--- config.mk ---
export PLATFORM = asap7
export DESIGN_NAME = rfid_spi_responder
export DESIGN_NICKNAME = d
export VERILOG_FILES = /design/src/rtl/rfid_spi_responder_pkg.sv /design/src/rtl/rfid_spi_responder_spi_slave_byte.sv /design/src/rtl/rfid_spi_responder.sv
export SDC_FILE = /design/constraint.sdc
export NUM_CORES = 1
export LEC_CHECK = 0
export BUFFER_PORTS_ARGS = -buffer_cell BUFx2_ASAP7_75t_R
export CELL_PAD_IN_SITES_DETAIL_PLACEMENT = 2
export CELL_PAD_IN_SITES_GLOBAL_PLACEMENT = 2
export CORE_UTILIZATION = 40
export CORNER = TC
export CTS_BUF_LIST = BUFx4_ASAP7_75t_R BUFx8_ASAP7_75t_R BUFx16f_ASAP7_75t_R
export CTS_CLUSTER_SIZE = 25
export DETAILED_ROUTE_END_ITERATION = 10
export PLACE_DENSITY = 0.9
export RECOVER_POWER = 100
export SLEW_MARGIN = 30
export SYNTH_ARGS = -nofsm -noshare
export SYNTH_HDL_FRONTEND = slang
export SYNTH_SLANG_ARGS = --single-unit
--- constraint.sdc ---
# times in ps, capacitances in fF
create_clock -name CLOCK_50 -period 491 [get_ports CLOCK_50]
set_input_delay 73.65 -clock CLOCK_50 [delete_from_list [all_inputs] [get_ports CLOCK_50]]
set_output_delay 73.65 -clock CLOCK_50 [all_outputs]
set_load 1 [all_outputs]
--- src/rtl/rfid_spi_responder_pkg.sv ---
// Opcode table and encodings for the security-system SPI link.
// Both the master side and the reader-emulating slave import this package.
package rfid_spi_responder_pkg;

  localparam logic [7:0] CMD_UID        = 8'hAA;
  localparam logic [7:0] CMD_STATE_BASE = 8'hBA;
  localparam logic [7:0] IDLE_BYTE      = 8'h00;

  localparam logic [1:0] SYS_DISENGAGED = 2'd0;
  localparam logic [1:0] SYS_ENGAGED    = 2'd1;
  localparam logic [1:0] SYS_COUNTDOWN  = 2'd2;
  localparam logic [1:0] SYS_ALERT      = 2'd3;

  typedef enum logic [1:0] {
    S_IDLE,
    S_UID,
    S_STATE
  } seq_state_t;

  // Byte idx of a UID, byte 0 being the most significant.
  function automatic logic [7:0] uid_byte(input logic [31:0] uid, input logic [1:0] idx);
    case (idx)
      2'd0:    uid_byte = uid[31:24];
      2'd1:    uid_byte = uid[23:16];
      2'd2:    uid_byte = uid[15:8];
      default: uid_byte = uid[7:0];
    endcase
  endfunction

endpackage

--- src/rtl/rfid_spi_responder_spi_slave_byte.sv ---
// Mode-0 SPI slave byte engine: synchronises the SPI pins into CLOCK_50,
// shifts bytes in/out MSB first and flags completed or aborted bytes.
module spi_slave_byte #(
  parameter int unsigned SYNC_STAGES = 2
) (
  input  logic       i_clk,
  input  logic       i_reset_n,
  input  logic       i_sclk,
  input  logic       i_ss_n,
  input  logic       i_mosi,
  input  logic [7:0] i_tx_byte,
  output logic       o_miso,
  output logic [7:0] o_rx_byte,
  output logic       o_rx_valid,
  output logic       o_abort
);

  logic [SYNC_STAGES-1:0] r_sclk_sync, r_ss_sync, r_mosi_sync;
  logic                   r_sclk_prev, r_ss_prev, r_active;
  logic [2:0]             r_bit_cnt;
  logic [7:0]             r_rx_shift, r_tx_shift, r_rx_byte;
  logic                   r_rx_valid, r_abort;

  logic w_sclk, w_ss, w_mosi;
  logic w_sclk_rise, w_sclk_fall, w_ss_fall, w_ss_rise, w_last_bit;

  assign w_sclk      = r_sclk_sync[SYNC_STAGES-1];
  assign w_ss        = r_ss_sync[SYNC_STAGES-1];
  assign w_mosi      = r_mosi_sync[SYNC_STAGES-1];
  assign w_sclk_rise = w_sclk & ~r_sclk_prev;
  assign w_sclk_fall = ~w_sclk & r_sclk_prev;
  assign w_ss_fall   = ~w_ss & r_ss_prev;
  assign w_ss_rise   = w_ss & ~r_ss_prev;
  assign w_last_bit  = w_sclk_rise && (r_bit_cnt == 3'd7);

  always_ff @(posedge i_clk) begin
    r_sclk_sync <= {r_sclk_sync[SYNC_STAGES-2:0], i_sclk};
    r_ss_sync   <= {r_ss_sync[SYNC_STAGES-2:0], i_ss_n};
    r_mosi_sync <= {r_mosi_sync[SYNC_STAGES-2:0], i_mosi};
  end

  // Edge history tracks the pins through reset so that a slave select already
  // low at release is not mistaken for a new frame; r_active gates all shifting.
  always_ff @(posedge i_clk) begin
    r_sclk_prev <= w_sclk;
    r_ss_prev   <= w_ss;
    if (!i_reset_n) begin
      r_active   <= 1'b0;
      r_bit_cnt  <= '0;
      r_rx_shift <= '0;
      r_tx_shift <= '0;
      r_rx_byte  <= '0;
      r_rx_valid <= 1'b0;
      r_abort    <= 1'b0;
    end else begin
      r_rx_valid <= 1'b0;
      r_abort    <= 1'b0;
      if (w_ss_fall) begin
        r_active   <= 1'b1;
        r_bit_cnt  <= '0;
        r_tx_shift <= i_tx_byte;
      end else if (r_active) begin
        if (w_sclk_rise) begin
          r_rx_shift <= {r_rx_shift[6:0], w_mosi};
          r_bit_cnt  <= r_bit_cnt + 3'd1;
          if (w_last_bit) begin
            r_rx_byte  <= {r_rx_shift[6:0], w_mosi};
            r_rx_valid <= 1'b1;
          end
        end else if (w_sclk_fall) begin
          if (r_bit_cnt != 3'd0) r_tx_shift <= {r_tx_shift[6:0], 1'b0};
          else                   r_tx_shift <= i_tx_byte;
        end
        // A byte finishing on the same cycle as deselect still counts as complete.
        if (w_ss_rise) begin
          r_active  <= 1'b0;
          r_bit_cnt <= '0;
          if ((r_bit_cnt != 3'd0) && !w_last_bit) r_abort <= 1'b1;
        end
      end
    end
  end

  assign o_miso     = r_active & r_tx_shift[7];
  assign o_rx_byte  = r_rx_byte;
  assign o_rx_valid = r_rx_valid;
  assign o_abort    = r_abort;

endmodule

--- src/rtl/rfid_spi_responder.sv ---
// RFID reader emulation on the SPI link: replies to UID polls with a snapshot
// of the presented card and captures the trailing system-state command.
module rfid_spi_responder #(
  parameter int unsigned SYNC_STAGES    = 2,
  parameter logic [7:0]  CMD_UID        = rfid_spi_responder_pkg::CMD_UID,
  parameter logic [7:0]  CMD_STATE_BASE = rfid_spi_responder_pkg::CMD_STATE_BASE,
  parameter logic [7:0]  IDLE_BYTE      = rfid_spi_responder_pkg::IDLE_BYTE
) (
  input  logic        CLOCK_50,
  input  logic        reset,
  input  logic        spi_sclk,
  input  logic        spi_ss_n,
  input  logic        spi_mosi,
  output logic        spi_miso,
  input  logic [31:0] uid_in,
  input  logic        uid_present,
  output logic [1:0]  state_code,
  output logic        state_valid,
  output logic [7:0]  rx_byte,
  output logic        rx_valid,
  output logic        frame_error
);

  import rfid_spi_responder_pkg::*;

  seq_state_t  r_state, w_state_nxt;
  logic [2:0]  r_idx, w_idx_nxt;
  logic [31:0] r_uid, w_uid_nxt;
  logic [7:0]  r_next_tx, w_next_tx_nxt;
  logic [1:0]  r_state_code, w_state_code_nxt;
  logic        r_state_valid, w_state_valid_nxt;
  logic        r_frame_error, w_frame_error_nxt;
  logic        w_rx_valid, w_abort;
  logic [7:0]  w_rx_byte, w_state_ofs;

  spi_slave_byte #(.SYNC_STAGES(SYNC_STAGES)) u_byte (
    .i_clk      (CLOCK_50),
    .i_reset_n  (reset),
    .i_sclk     (spi_sclk),
    .i_ss_n     (spi_ss_n),
    .i_mosi     (spi_mosi),
    .i_tx_byte  (r_next_tx),
    .o_miso     (spi_miso),
    .o_rx_byte  (w_rx_byte),
    .o_rx_valid (w_rx_valid),
    .o_abort    (w_abort)
  );

  assign w_state_ofs = w_rx_byte - CMD_STATE_BASE;

  always_ff @(posedge CLOCK_50) begin
    if (!reset) begin
      r_state       <= S_IDLE;
      r_idx         <= '0;
      r_uid         <= '0;
      r_next_tx     <= '0;
      r_state_code  <= SYS_DISENGAGED;
      r_state_valid <= 1'b0;
      r_frame_error <= 1'b0;
    end else begin
      r_state       <= w_state_nxt;
      r_idx         <= w_idx_nxt;
      r_uid         <= w_uid_nxt;
      r_next_tx     <= w_next_tx_nxt;
      r_state_code  <= w_state_code_nxt;
      r_state_valid <= w_state_valid_nxt;
      r_frame_error <= w_frame_error_nxt;
    end
  end

  always_comb begin
    w_state_nxt       = r_state;
    w_idx_nxt         = r_idx;
    w_uid_nxt         = r_uid;
    w_next_tx_nxt     = r_next_tx;
    w_state_code_nxt  = r_state_code;
    w_state_valid_nxt = 1'b0;
    w_frame_error_nxt = 1'b0;
    if (w_abort) begin
      w_state_nxt       = S_IDLE;
      w_next_tx_nxt     = IDLE_BYTE;
      w_frame_error_nxt = 1'b1;
    end else if (w_rx_valid) begin
      if (w_rx_byte == CMD_UID) begin
        w_uid_nxt     = uid_present ? uid_in : '0;
        w_next_tx_nxt = uid_present ? uid_in[31:24] : '0;
        w_idx_nxt     = 3'd1;
        w_state_nxt   = S_UID;
      end else begin
        case (r_state)
          S_UID: begin
            if (r_idx == 3'd4) begin
              w_next_tx_nxt = IDLE_BYTE;
              w_state_nxt   = S_STATE;
            end else begin
              w_next_tx_nxt = uid_byte(r_uid, r_idx[1:0]);
              w_idx_nxt     = r_idx + 3'd1;
            end
          end
          S_STATE: begin
            // Unsigned offset below 4 covers exactly CMD_STATE_BASE..CMD_STATE_BASE+3.
            if (w_state_ofs < 8'd4) begin
              w_state_code_nxt  = w_state_ofs[1:0];
              w_state_valid_nxt = 1'b1;
            end else begin
              w_frame_error_nxt = 1'b1;
            end
            w_state_nxt   = S_IDLE;
            w_next_tx_nxt = IDLE_BYTE;
          end
          default: begin
            w_state_nxt   = S_IDLE;
            w_next_tx_nxt = IDLE_BYTE;
          end
        endcase
      end
    end
  end

  assign state_code  = r_state_code;
  assign state_valid = r_state_valid;
  assign frame_error = r_frame_error;
  assign rx_byte     = w_rx_byte;
  assign rx_valid    = w_rx_valid;

endmodule
# Word-level counts from Yosys, hierarchy flattened
# Cells that the tools add are included.
# totals
register_bits	86
in_bits	38
out_inout_bits	14
# op_classes
addsub	3
order_cmp	1
eq_ne	10
n_mux	30
bitwise_logic	18
reduce_logical	22
# ops
operator	n
8-bit two-way mux	9
32-bit two-way mux	1
8-bit one-hot mux with 3 select lines	1
3-bit two-way mux	5
1-bit NOT	13
1-bit two-way mux	11
3-bit AND reduction	3
8-bit equality test (second input constant)	1
8-bit by 3-bit less-than comparator with 1-bit output (second input constant)	1
4-bit AND reduction	2
2-bit nonzero test	4
4-bit OR reduction	2
8-bit subtractor (second input constant)	1
3-bit by 1-bit adder with 3-bit output (second input constant)	2
3-bit equality test (second input constant)	2
2-bit two-way mux	3
1-bit AND	5
5-bit AND reduction	1
5-bit OR reduction	1
2-bit by 1-bit equality test with 1-bit output (second input constant)	2
2-bit equality test (second input constant)	2
2-bit != test (second input constant)	2
2-bit AND reduction	2
2-bit OR reduction	2
5 further kinds	6

# Depth between registers and ports, before layout
# Gate-level depths: netlist of run 1.
# logic_depth
word_depth	7
depth_mapped	7

# Cells and area by module
# A second synthesis of run 1 with hierarchy kept.
# hier_totals
cells_unflattened	433
area_unflattened_um2	58.218
# modules_own_cells
module	instances	cells_per_inst	area_each_um2	seq_area_each_um2
rfid_spi_responder	1	268	34.671	14.288
spi_slave_byte	1	165	23.547	10.789

# Worst setup path before layout of run 1
# No wires, ideal clock.
# synth_path
path_type	reg2reg
from	register u_byte.r_active
to	register u_byte.r_rx_byte[6] (netlist: u_byte.o_rx_byte[6])
setup_ps	6.8
arrival_time_ps	245.7
path_slack_ps	238.6
path_stages_with_launch	8
path_buffers	2
period_less_slack_ps	252.4
cell_sequence	DFFHQNx1 -> INVx1 -> AND3x1 -> AND3x1 -> BUFx3 -> BUFx4f -> NAND2x1 -> OA211x2
# synth_between
elab_chain_len	1
# synth_rtl
element	line	text
from (decl)	rfid_spi_responder_spi_slave_byte.sv:19	logic r_sclk_prev, r_ss_prev, r_active;
from (signal assigned)	rfid_spi_responder_spi_slave_byte.sv:48	r_active <= 1'b0;
from (signal assigned)	rfid_spi_responder_spi_slave_byte.sv:59	r_active <= 1'b1;
from (signal assigned)	rfid_spi_responder_spi_slave_byte.sv:76	r_active <= 1'b0;
4-bit AND reduction (no source line)	-	
to (signal assigned)	rfid_spi_responder_spi_slave_byte.sv:67	r_rx_byte <= {r_rx_shift[6:0], w_mosi};
to (decl)	rfid_spi_responder_spi_slave_byte.sv:21	logic [7:0] r_rx_shift, r_tx_shift, r_rx_byte;
# Every way passes these cells.
# A chain may end at the register's enable or synchronous reset.

# Worst setup path in the final report of run 1
# layout_path
from	register u_byte.r_rx_valid (netlist: u_byte.o_rx_valid)
to	register r_uid[29]
# layout_between
elab_chain_len	1
# layout_rtl
element	line	text
from (decl)	rfid_spi_responder_spi_slave_byte.sv:22	logic r_rx_valid, r_abort;
from (signal assigned)	rfid_spi_responder_spi_slave_byte.sv:53	r_rx_valid <= 1'b0;
from (signal assigned)	rfid_spi_responder_spi_slave_byte.sv:56	r_rx_valid <= 1'b0;
from (signal assigned)	rfid_spi_responder_spi_slave_byte.sv:68	r_rx_valid <= 1'b1;
3-bit AND reduction (no source line)	-	
to (signal assigned)	rfid_spi_responder.sv:63	r_uid <= w_uid_nxt;
to (decl)	rfid_spi_responder.sv:28	logic [31:0] r_uid, w_uid_nxt;
# Every way passes these cells.

==> results of run 1 <==
## cell usage after synthesis, drive strengths merged, types with 11 or more instances
cell type | count | area (um2)
BUF | 24 | 2.20
AO21 | 28 | 2.45
NAND2 | 23 | 2.01
DFFHQN | 86 | 25.1
AND3 | 13 | 1.25
OA211 | 33 | 3.85
AND2 | 15 | 1.37
OAI21 | 11 | 1.28
INV | 74 | 3.35
NOR2 | 16 | 1.40
OR3 | 24 | 2.10
AO32 | 33 | 3.89
## power groups by stage
stage | clock network, W | logic (W) | registers, W
floorplan | 0 | 0.00000834 | 0.000217
finish | 0.000140 | 0.0000146 | 0.000208
CTS | 0.000142 | 0.0000147 | 0.000208
detailed placement | 0 | 0.0000146 | 0.000217
global route | 0.000149 | 0.0000155 | 0.000208
global placement | 0 | 0.0000145 | 0.000217
## logic make-up after synthesis
group                      count (synthesis)
AOI/OAI and AO/OA                        120
and+or+nand+nor                          105
buffers and inverters                     98
DFF                                       86
xor gates and xnor gates                   2
adders and majority gates                  1
## routing by layer
layer | share of wire | track usage | up-vias
M4 | 0.051 | 0.0245 | 47
M7 | 0 | 0 | -
M2 | 0.40 | 0.165 | 2057
M3 | 0.50 | 0.161 | 135
M6 | 0 | 0 | 0
M5 | 0.039 | 0.0277 | 0
M1 | - | - | 1519
## critical path: cells and delay by family, from the launching register on
| kind | cells | cell delay (ps) |
|---|---|---|
| buffers and inverters | 2 | 119 |
| AOI/OAI and AO/OA | 1 | 32 |
| DFF | 1 | 96 |
| and+or+nand+nor | 2 | 97 |
## area by class of cell
type	count	area, um2	share of cell area
sequential	86	25.1	0.415
tap	84	2.45	0.0406
clock inverter	2	0.117	0.00193
clock buffer	14	1.87	0.0309
inverter	74	3.30	0.0546
timing repair buffer	54	3.95	0.0654
multi-input combinational	228	23.6	0.391
## worst max-delay path by stage
stage | from | endpoint | slack, ps | cells after the start
after global routing | u_byte.o_rx_valid | r_uid[28] | 114 | 5
after detailed placement | u_byte.o_rx_valid | r_uid[5] | 143 | 5
after floorplan | u_byte.r_active | u_byte.o_rx_byte[6] | 239 | 7
final | u_byte.o_rx_valid | r_uid[29] | 127 | 5
after CTS | u_byte.o_rx_valid | r_uid[28] | 144 | 5
after global placement | u_byte.o_rx_valid | r_uid[5] | 147 | 5
## flip-flops by register name (all words and copies together) (netlist names), 2 cells and up
signal and cells:
u_byte.r_tx_shift 8, r_uid 32, u_byte.r_rx_shift 7, u_byte.r_sclk_sync 2, u_byte.r_bit_cnt 3, u_byte.r_ss_sync 2, u_byte.o_rx_byte 8, r_next_tx 8
r_idx 3, u_byte.r_mosi_sync 2, r_state 2, state_code 2
## metrics by stage
| step | cells | util | instance area, um2 |
|---|---|---|---|
| after floorplan | 412 | - | 54.3 |
| after global placement | 526 | 0.444 | 58.5 |
| after detailed placement | 526 | 0.444 | 58.5 |
| after CTS | 542 | 0.459 | 60.5 |
| after global routing | 542 | 0.459 | 60.4 |
| final | 542 | 0.459 | 60.4 |
==> results.sh, run 1 <==
export IMPL_die_h_um=13.6
export IMPL_cp_slowest_cell="DFFHQNx1"
export IMPL_grt_max_degree=60
export IMPL_avgSynthCellArea_um2=0.132
export IMPL_hold_end="u_byte.r_sclk_sync[0]"
export IMPL_ys_flop_type="DFFHQNx1"
export IMPL_cp_arrival_ps=415
export IMPL_timing_final_max_slew_violations=0
export IMPL_vias_per_cell=6.93
export IMPL_dr_wl_m4_um=57
export IMPL_synth_area_um2=54.3
export IMPL_setup_viol=0
export IMPL_synth_simple_gate_area_frac=0.179
export IMPL_drt_total_wl_mm=1.11
export IMPL_synthAdderAreaFrac=0.00242
export IMPL_nets=491
export IMPL_cts_tree="built"
export IMPL_yosysSeqAreaShare=0.462
export IMPL_fillCellCount=858
export IMPL_wl_m2_um=450
export IMPL_cts_setup_buffers=0
export IMPL_skew_ps=4.96
export IMPL_htree_levels=3
export IMPL_whs_ps=8.12
export IMPL_grt_pass1_vias=3808
export IMPL_post_drt_wl_per_cell_um=2.05
export IMPL_ys_warn_count=1
export IMPL_port_buffers=51
export IMPL_layout_setup_ws_ps=127
export IMPL_hold_buffers=0
export IMPL_min_from="spi_sclk"
export IMPL_antenna_cells=0
export IMPL_num_vias=3758
export IMPL_end_kind="flip-flop"
export IMPL_cts_sinks=86
export IMPL_ff2ff_path_depth=5
export IMPL_synth_xor_area_frac=0.00591
export IMPL_cts_buffers=9
export IMPL_hold_depth=1
export IMPL_p_int_w=0.000285
export IMPL_core_area_um2=132
export IMPL_synth_compound_area_frac=0.248
export IMPL_grt_util_all_layers=0.0778
export IMPL_worstSkewPairLatency_ps=65
export IMPL_grt_overflow=0
export IMPL_critical_path_class="reg -> reg"
export IMPL_min_path_type="in -> reg"
export IMPL_die_x_um=13.6
export IMPL_layout_commonest_cell="DFFHQNx1"
export IMPL_post_route_period_util=0.742
export IMPL_gp_congestion=0.544
export IMPL_seq_power_share=0.575
export IMPL_worst_r2r_endpoint="r_uid[29]"
export IMPL_rsz0062_at_grt="no"
export IMPL_p_sw_frac=0.213
export IMPL_leakage_nw=56.5
export IMPL_start_util=0.412
export IMPL_wl_m3_um=560
export IMPL_slowest_delay_ps=96
export IMPL_drtIter0Drc=137
export IMPL_setup_tns_final_ps=0
export IMPL_pwr_share_comb=0.040
export IMPL_ir_drop_mv=1.85
export IMPL_die_area_um2=186
export IMPL_total_power_w=0.000363
export IMPL_pwr_density_cell_nw_per_um2=6000
export IMPL_drc=0
export IMPL_timing_fmax_ghz=2.74
export IMPL_grt_first_pass_wirelength_mm=1.82
export IMPL_status="complete, no violations"
export IMPL_clock_power_share=0.385
export IMPL_hold_viol_final=0
export IMPL_synth_cell_types=31
export IMPL_cts_buffer_depth=2
export IMPL_drtAntennaViolNets=0
export IMPL_r2r_setup_slack_ps=127
export IMPL_power_switching_w=0.0000774
export IMPL_pin_count=52
export IMPL_post_place_ws_ps=143
export IMPL_synth_comb_area_leader="compound AO/OA/AOI/OAI gates"
export IMPL_area_growth_pct=11.3
export IMPL_synthArstFlopShare=0
export IMPL_ys_ff_latch=86
export IMPL_critPathLaunchType="flip-flop"
export IMPL_dp_hpwl_um=822
export IMPL_post_cts_resized=0
export IMPL_firstDrtPassIters=4
export IMPL_period_needed_ps=364
export IMPL_critPathMaxFanout=20
export IMPL_final_cell_mix="86 x DFFHQNx1, 72 x INVx1, 53 x BUFx2"
export IMPL_worstPathRequired_ps=542
export IMPL_synth_nets=450
export IMPL_cap_violations=0
export IMPL_crit_path_cell_trace="INVx1, NAND2x1, OR3x1, BUFx2, AO32x1"
export IMPL_placement_rows=42
export IMPL_netlist_instances=412
export IMPL_r2r_start="u_byte.o_rx_valid"
export IMPL_slew_limit_headroom=0.494
export IMPL_layout_drive_gt1_share=0.295
export IMPL_clk_pin_slew_worst_paths_ps=24
export IMPL_worstMarginPinSlew_ps=162
export IMPL_clockRootBuffer="BUFx4"
No activity file was read; power rests on OpenSTA's default activity.
==> run 2, diff against run 1 <==
--- a/config.mk
+++ b/config.mk
@@ -8,12 +8,12 @@
 export BUFFER_PORTS_ARGS = -buffer_cell BUFx2_ASAP7_75t_R
 export CELL_PAD_IN_SITES_DETAIL_PLACEMENT = 2
 export CELL_PAD_IN_SITES_GLOBAL_PLACEMENT = 2
-export CORE_UTILIZATION = 40
+export CORE_UTILIZATION = 34
 export CORNER = TC
 export CTS_BUF_LIST = BUFx4_ASAP7_75t_R BUFx8_ASAP7_75t_R BUFx16f_ASAP7_75t_R
 export CTS_CLUSTER_SIZE = 25
 export DETAILED_ROUTE_END_ITERATION = 10
-export PLACE_DENSITY = 0.9
+export PLACE_DENSITY = 0.82
 export RECOVER_POWER = 100
 export SLEW_MARGIN = 30
 export SYNTH_ARGS = -nofsm -noshare
==> constraint.sdc (replaced) <==
# times in ps, capacitances in fF
create_clock -name CLOCK_50 -period 305 [get_ports CLOCK_50]
set_input_delay 45.75 -clock CLOCK_50 [delete_from_list [all_inputs] [get_ports CLOCK_50]]
set_output_delay 45.75 -clock CLOCK_50 [all_outputs]
set_load 1 [all_outputs]
==> results.sh, run 2 (synthesized netlist as in run 1, its figures left out) <==
export IMPL_status="complete, no violations"
export IMPL_critPathMaxFanout=13
export IMPL_final_util=0.405
export IMPL_crit_path_cell_trace="INVx3, OR5x1, OR3x1, BUFx2, AO32x1"
export IMPL_critical_path_class="reg -> reg"
export IMPL_drt_total_wl_mm=1.22
export IMPL_setup_viol=0
export IMPL_nets=532
export IMPL_period_needed_ps=287
export IMPL_pin_count=52
export IMPL_hold_viol_final=0
export IMPL_core_area_um2=156
export IMPL_die_x_um=14.6
export IMPL_gp_congestion=0.529
export IMPL_placement_rows=46
export IMPL_dp_hpwl_um=870
export IMPL_timing_final_max_slew_violations=0
export IMPL_slew_limit_headroom=0.719
export IMPL_clockRootBuffer="BUFx4"
export IMPL_cp_arrival_ps=346
export IMPL_cap_violations=0
export IMPL_cts_sinks=86
export IMPL_post_drt_wl_per_cell_um=2.06
export IMPL_cts_tree="built"
export IMPL_cts_buffers=9
export IMPL_hold_depth=2
export IMPL_layout_commonest_cell="BUFx2"
export IMPL_worstPathRequired_ps=364
export IMPL_crit_start="u_byte.o_rx_byte[2]"
export IMPL_antenna_cells=0
export IMPL_htree_levels=3
export IMPL_vias_per_cell=6.78
export IMPL_grt_util_all_layers=0.0717
export IMPL_drc=0
export IMPL_end_kind="flip-flop"
export IMPL_critPathLaunchType="flip-flop"
export IMPL_cts_buffer_depth=2
export IMPL_firstDrtPassIters=4
export IMPL_largest_register="r_uid"
export IMPL_worstSkewPairLatency_ps=65
export IMPL_min_from="uid_in[28]"
export IMPL_rsz0062_at_grt="no"
export IMPL_cts_setup_buffers=0
export IMPL_final_cell_mix="90 x BUFx2, 86 x DFFHQNx1, 71 x INVx1"
export IMPL_timing_fmax_ghz=3.48
export IMPL_worst_r2r_endpoint="r_uid[6]"
export IMPL_r2r_start="u_byte.o_rx_byte[2]"
export IMPL_area_growth_pct=16.6
export IMPL_die_area_um2=214
export IMPL_post_route_period_util=0.942
export IMPL_fillCellCount=976
export IMPL_worstMarginPinSlew_ps=89.9
export IMPL_start_util=0.347
export IMPL_clk_pin_slew_worst_paths_ps=24
export IMPL_die_h_um=14.6
export IMPL_wl_m3_um=634
export IMPL_ff2ff_path_depth=5
export IMPL_grt_overflow=0
export IMPL_slowest_delay_ps=69
export IMPL_grt_first_pass_wirelength_mm=1.95
export IMPL_pwr_density_cell_nw_per_um2=8990
export IMPL_setup_tns_final_ps=0
export IMPL_ir_drop_mv=1.86
export IMPL_cp_slowest_cell="DFFHQNx1"
export IMPL_port_buffers=51
export IMPL_wl_m2_um=477
export IMPL_min_path_type="in -> reg"
export IMPL_grt_max_degree=33
export IMPL_drtIter0Drc=106
export IMPL_skew_ps=5.05
export IMPL_leakage_nw=59.5
export IMPL_layout_drive_gt1_share=0.353
export IMPL_r2r_setup_slack_ps=18
export IMPL_dr_wl_m4_um=53
export IMPL_largest_register_ffs=32
export IMPL_grt_pass1_vias=4127
export IMPL_hold_end="r_uid[28]"
export IMPL_num_vias=4009
export IMPL_drtAntennaViolNets=0
export IMPL_total_power_w=0.000569
## run 2: worst max-delay path: cells and delay by family (launching register included)
kind	cells	cell delay, ps
AOI/OAI and AO/OA	1	40
buffers and inverters	2	62
DFF	1	69
and+or+nand+nor	2	107
## run 2: cell type report
cell class,instances,area [um2],share of cell area
sequential,86,25.1,0.396
clock buffer,13,1.47,0.0233
inverter,74,3.31,0.0523
clock inverter,3,0.219,0.00346
tap,92,2.68,0.0424
multi-input combinational,228,23.4,0.371
timing repair buffer,95,7.06,0.112
## run 2: worst max-delay path by stage
stage | slack [ps] | end
floorplan | 53 | u_byte.o_rx_byte[6]
global placement | 38 | r_uid[21]
detailed placement | 31 | r_uid[19]
CTS | 25 | r_uid[19]
global route | 9 | r_uid[21]
finish | 18 | r_uid[6]
## run 2: metal layers
metal	vias up	track usage	share of wire
M2	2211	0.150	0.39
M5	0	0.0273	0.040
M4	53	0.0153	0.044
M6	0	0	0
M7	-	0	0
M1	1601	-	-
M3	144	0.155	0.52
## run 2: repair_timing
item / in CTS / in global routing
gates resized for setup: 0 / 0
endpoints found under the hold margin: 25 / 7
hold buffers: 28 / 7
## run 2: power breakdown
part	switching, W	leakage [nW]	internal (W)	total (W)
sequential	0.00000214	18.9	0.000333	0.000335
clock	0.000111	2.02	0.0000905	0.000202
combinational	0.0000151	38.6	0.0000165	0.0000316
total	0.000129	59.5	0.000440	0.000569
## run 2: per-stage QoR
step,cell area (um2),hold slack [ps],cells,worst slack (ps)
floorplan,54.3,35.1,412,52.6
detailed placement,59.3,43.4,540,31.2
global route,63.3,0.594,591,8.97
finish,63.3,3.14,591,17.7
CTS,63.0,0.0494,584,24.8
global placement,59.3,42.9,540,38.3
==> run 3, diff against run 2 <==
--- a/config.mk
+++ b/config.mk
@@ -8,12 +8,12 @@
 export BUFFER_PORTS_ARGS = -buffer_cell BUFx2_ASAP7_75t_R
 export CELL_PAD_IN_SITES_DETAIL_PLACEMENT = 2
 export CELL_PAD_IN_SITES_GLOBAL_PLACEMENT = 2
-export CORE_UTILIZATION = 34
+export CORE_UTILIZATION = 36
 export CORNER = TC
-export CTS_BUF_LIST = BUFx4_ASAP7_75t_R BUFx8_ASAP7_75t_R BUFx16f_ASAP7_75t_R
+export CTS_BUF_LIST = BUFx8_ASAP7_75t_R
 export CTS_CLUSTER_SIZE = 25
 export DETAILED_ROUTE_END_ITERATION = 10
-export PLACE_DENSITY = 0.82
+export PLACE_DENSITY = 0.86
 export RECOVER_POWER = 100
 export SLEW_MARGIN = 30
 export SYNTH_ARGS = -nofsm -noshare
==> results.sh, run 3 (synthesized netlist as in run 1, its figures left out) <==
export IMPL_status="complete, no violations"
export IMPL_grt_overflow=0
export IMPL_port_buffers=51
export IMPL_post_cts_resized=0
export IMPL_grt_first_pass_wirelength_mm=1.94
export IMPL_largest_register="r_uid"
export IMPL_power_switching_w=0.000131
export IMPL_post_place_ws_ps=38.7
export IMPL_timing_fmax_ghz=3.58
export IMPL_die_area_um2=204
export IMPL_hold_viol_final=0
export IMPL_grt_pass1_vias=3936
export IMPL_drtAntennaViolNets=0
export IMPL_placement_rows=45
export IMPL_nets=498
export IMPL_die_x_um=14.3
export IMPL_drc=0
export IMPL_fillCellCount=916
export IMPL_worstSkewPairLatency_ps=54
export IMPL_grt_util_all_layers=0.0741
export IMPL_total_power_w=0.000605
export IMPL_vias_per_cell=7.15
export IMPL_largest_register_ffs=32
export IMPL_critPathLaunchType="flip-flop"
export IMPL_slew_limit_headroom=0.719
export IMPL_skew_ps=3.19
export IMPL_pwr_share_comb=0.041
export IMPL_core_area_um2=148
export IMPL_die_h_um=14.3
export IMPL_start_util=0.366
export IMPL_setup_viol=0
export IMPL_grt_max_degree=61
export IMPL_post_drt_wl_per_cell_um=2.21
export IMPL_cts_buffer_depth=2
export IMPL_final_cell_mix="86 x DFFHQNx1, 73 x INVx1, 57 x BUFx2"
export IMPL_pwr_density_cell_nw_per_um2=9870
export IMPL_antenna_cells=0
export IMPL_cap_violations=0
export IMPL_cts_setup_buffers=0
export IMPL_clk_pin_slew_worst_paths_ps=17
export IMPL_cts_buffers=9
export IMPL_gp_congestion=0.534
export IMPL_p_sw_frac=0.217
export IMPL_setup_tns_final_ps=0
export IMPL_num_vias=3966
export IMPL_min_path_type="in -> reg"
export IMPL_worstPathRequired_ps=346
export IMPL_post_route_period_util=0.915
export IMPL_pin_count=52
export IMPL_cp_arrival_ps=321
export IMPL_final_cell_area_um2=61.3
export IMPL_placed_area_um2=59.1
export IMPL_ir_drop_mv=2.30
export IMPL_area_growth_pct=13.0
export IMPL_drt_total_wl_mm=1.22
export IMPL_layout_drive_gt1_share=0.301
export IMPL_worstMarginPinSlew_ps=89.9
export IMPL_cts_sinks=86
export IMPL_timing_final_max_slew_violations=0
export IMPL_htree_levels=3
export IMPL_layout_setup_ws_ps=25.9
export IMPL_end_kind="flip-flop"
export IMPL_p_int_w=0.000474
export IMPL_leakage_nw=58.0
export IMPL_critPathMaxFanout=31
export IMPL_critical_path_class="reg -> reg"
export IMPL_seq_power_share=0.559
export IMPL_hold_buffers=3
export IMPL_cts_tree="built"
export IMPL_drtIter0Drc=161
export IMPL_clock_power_share=0.400
export IMPL_rsz0062_at_grt="no"
export IMPL_dp_hpwl_um=867
export IMPL_firstDrtPassIters=4
export IMPL_period_needed_ps=279
export IMPL_clockRootBuffer="BUFx8"
export IMPL_layout_commonest_cell="DFFHQNx1"
run 3: area by class of cell:
class	count	area [um2]	share of cell area
Timing Repair Buffer	61	4.62	0.0754
Clock buffer	11	1.92	0.0314
Inverter	74	3.30	0.0538
Clock inverter	5	0.292	0.00476
Tap cell	90	2.62	0.0428
Multi-Input combinational cell	228	23.4	0.383
Sequential cell	86	25.1	0.409
run 3: path summary, 6_finish.rpt:
path                              start                    end  slack, ps  depth (start not counted)
setup / recovery    u_byte.o_rx_byte[1]               r_uid[4]         26                          5
hold / removal                 spi_mosi  u_byte.r_mosi_sync[0]         10                          2
setup reg to reg    u_byte.o_rx_byte[1]               r_uid[4]         26                          5
hold reg to reg   u_byte.r_sclk_sync[0]  u_byte.r_sclk_sync[1]         44                          1
run 3: critical path, stage by stage (launching register included):
cell      delay [ps]
DFFHQNx1          64
INVx1             23
AND5x1            54
AND3x4            40
AND2x4            38
AO32x2            40
run 3: routing by layer:
metal  global-route usage  vias to the layer above  wire length [um]
M7                      0                        -                 0
M6                      0                        0                 0
M5                 0.0309                        0                44
M4                 0.0151                       48                54
M3                  0.151                      155               635
M2                  0.163                     2230               489
M1                      -                     1533                 -
run 3: through the flow:
stage	hold WS (ps)	util	std cells
after floorplan	35.1	-	412
after global placement	43.2	0.399	536
after detailed placement	44.4	0.399	536
after CTS	8.03	0.415	555
after global routing	6.87	0.413	555
final	10.4	0.413	555
run 3: power by group through the flow:
stage	Combinational (W)	Sequential, W	Clock [W]
finish	0.0000248	0.000338	0.000242
global route	0.0000262	0.000338	0.000256
CTS	0.0000249	0.000338	0.000245
detailed placement	0.0000242	0.000350	0
global placement	0.0000238	0.000350	0
floorplan	0.0000134	0.000349	0
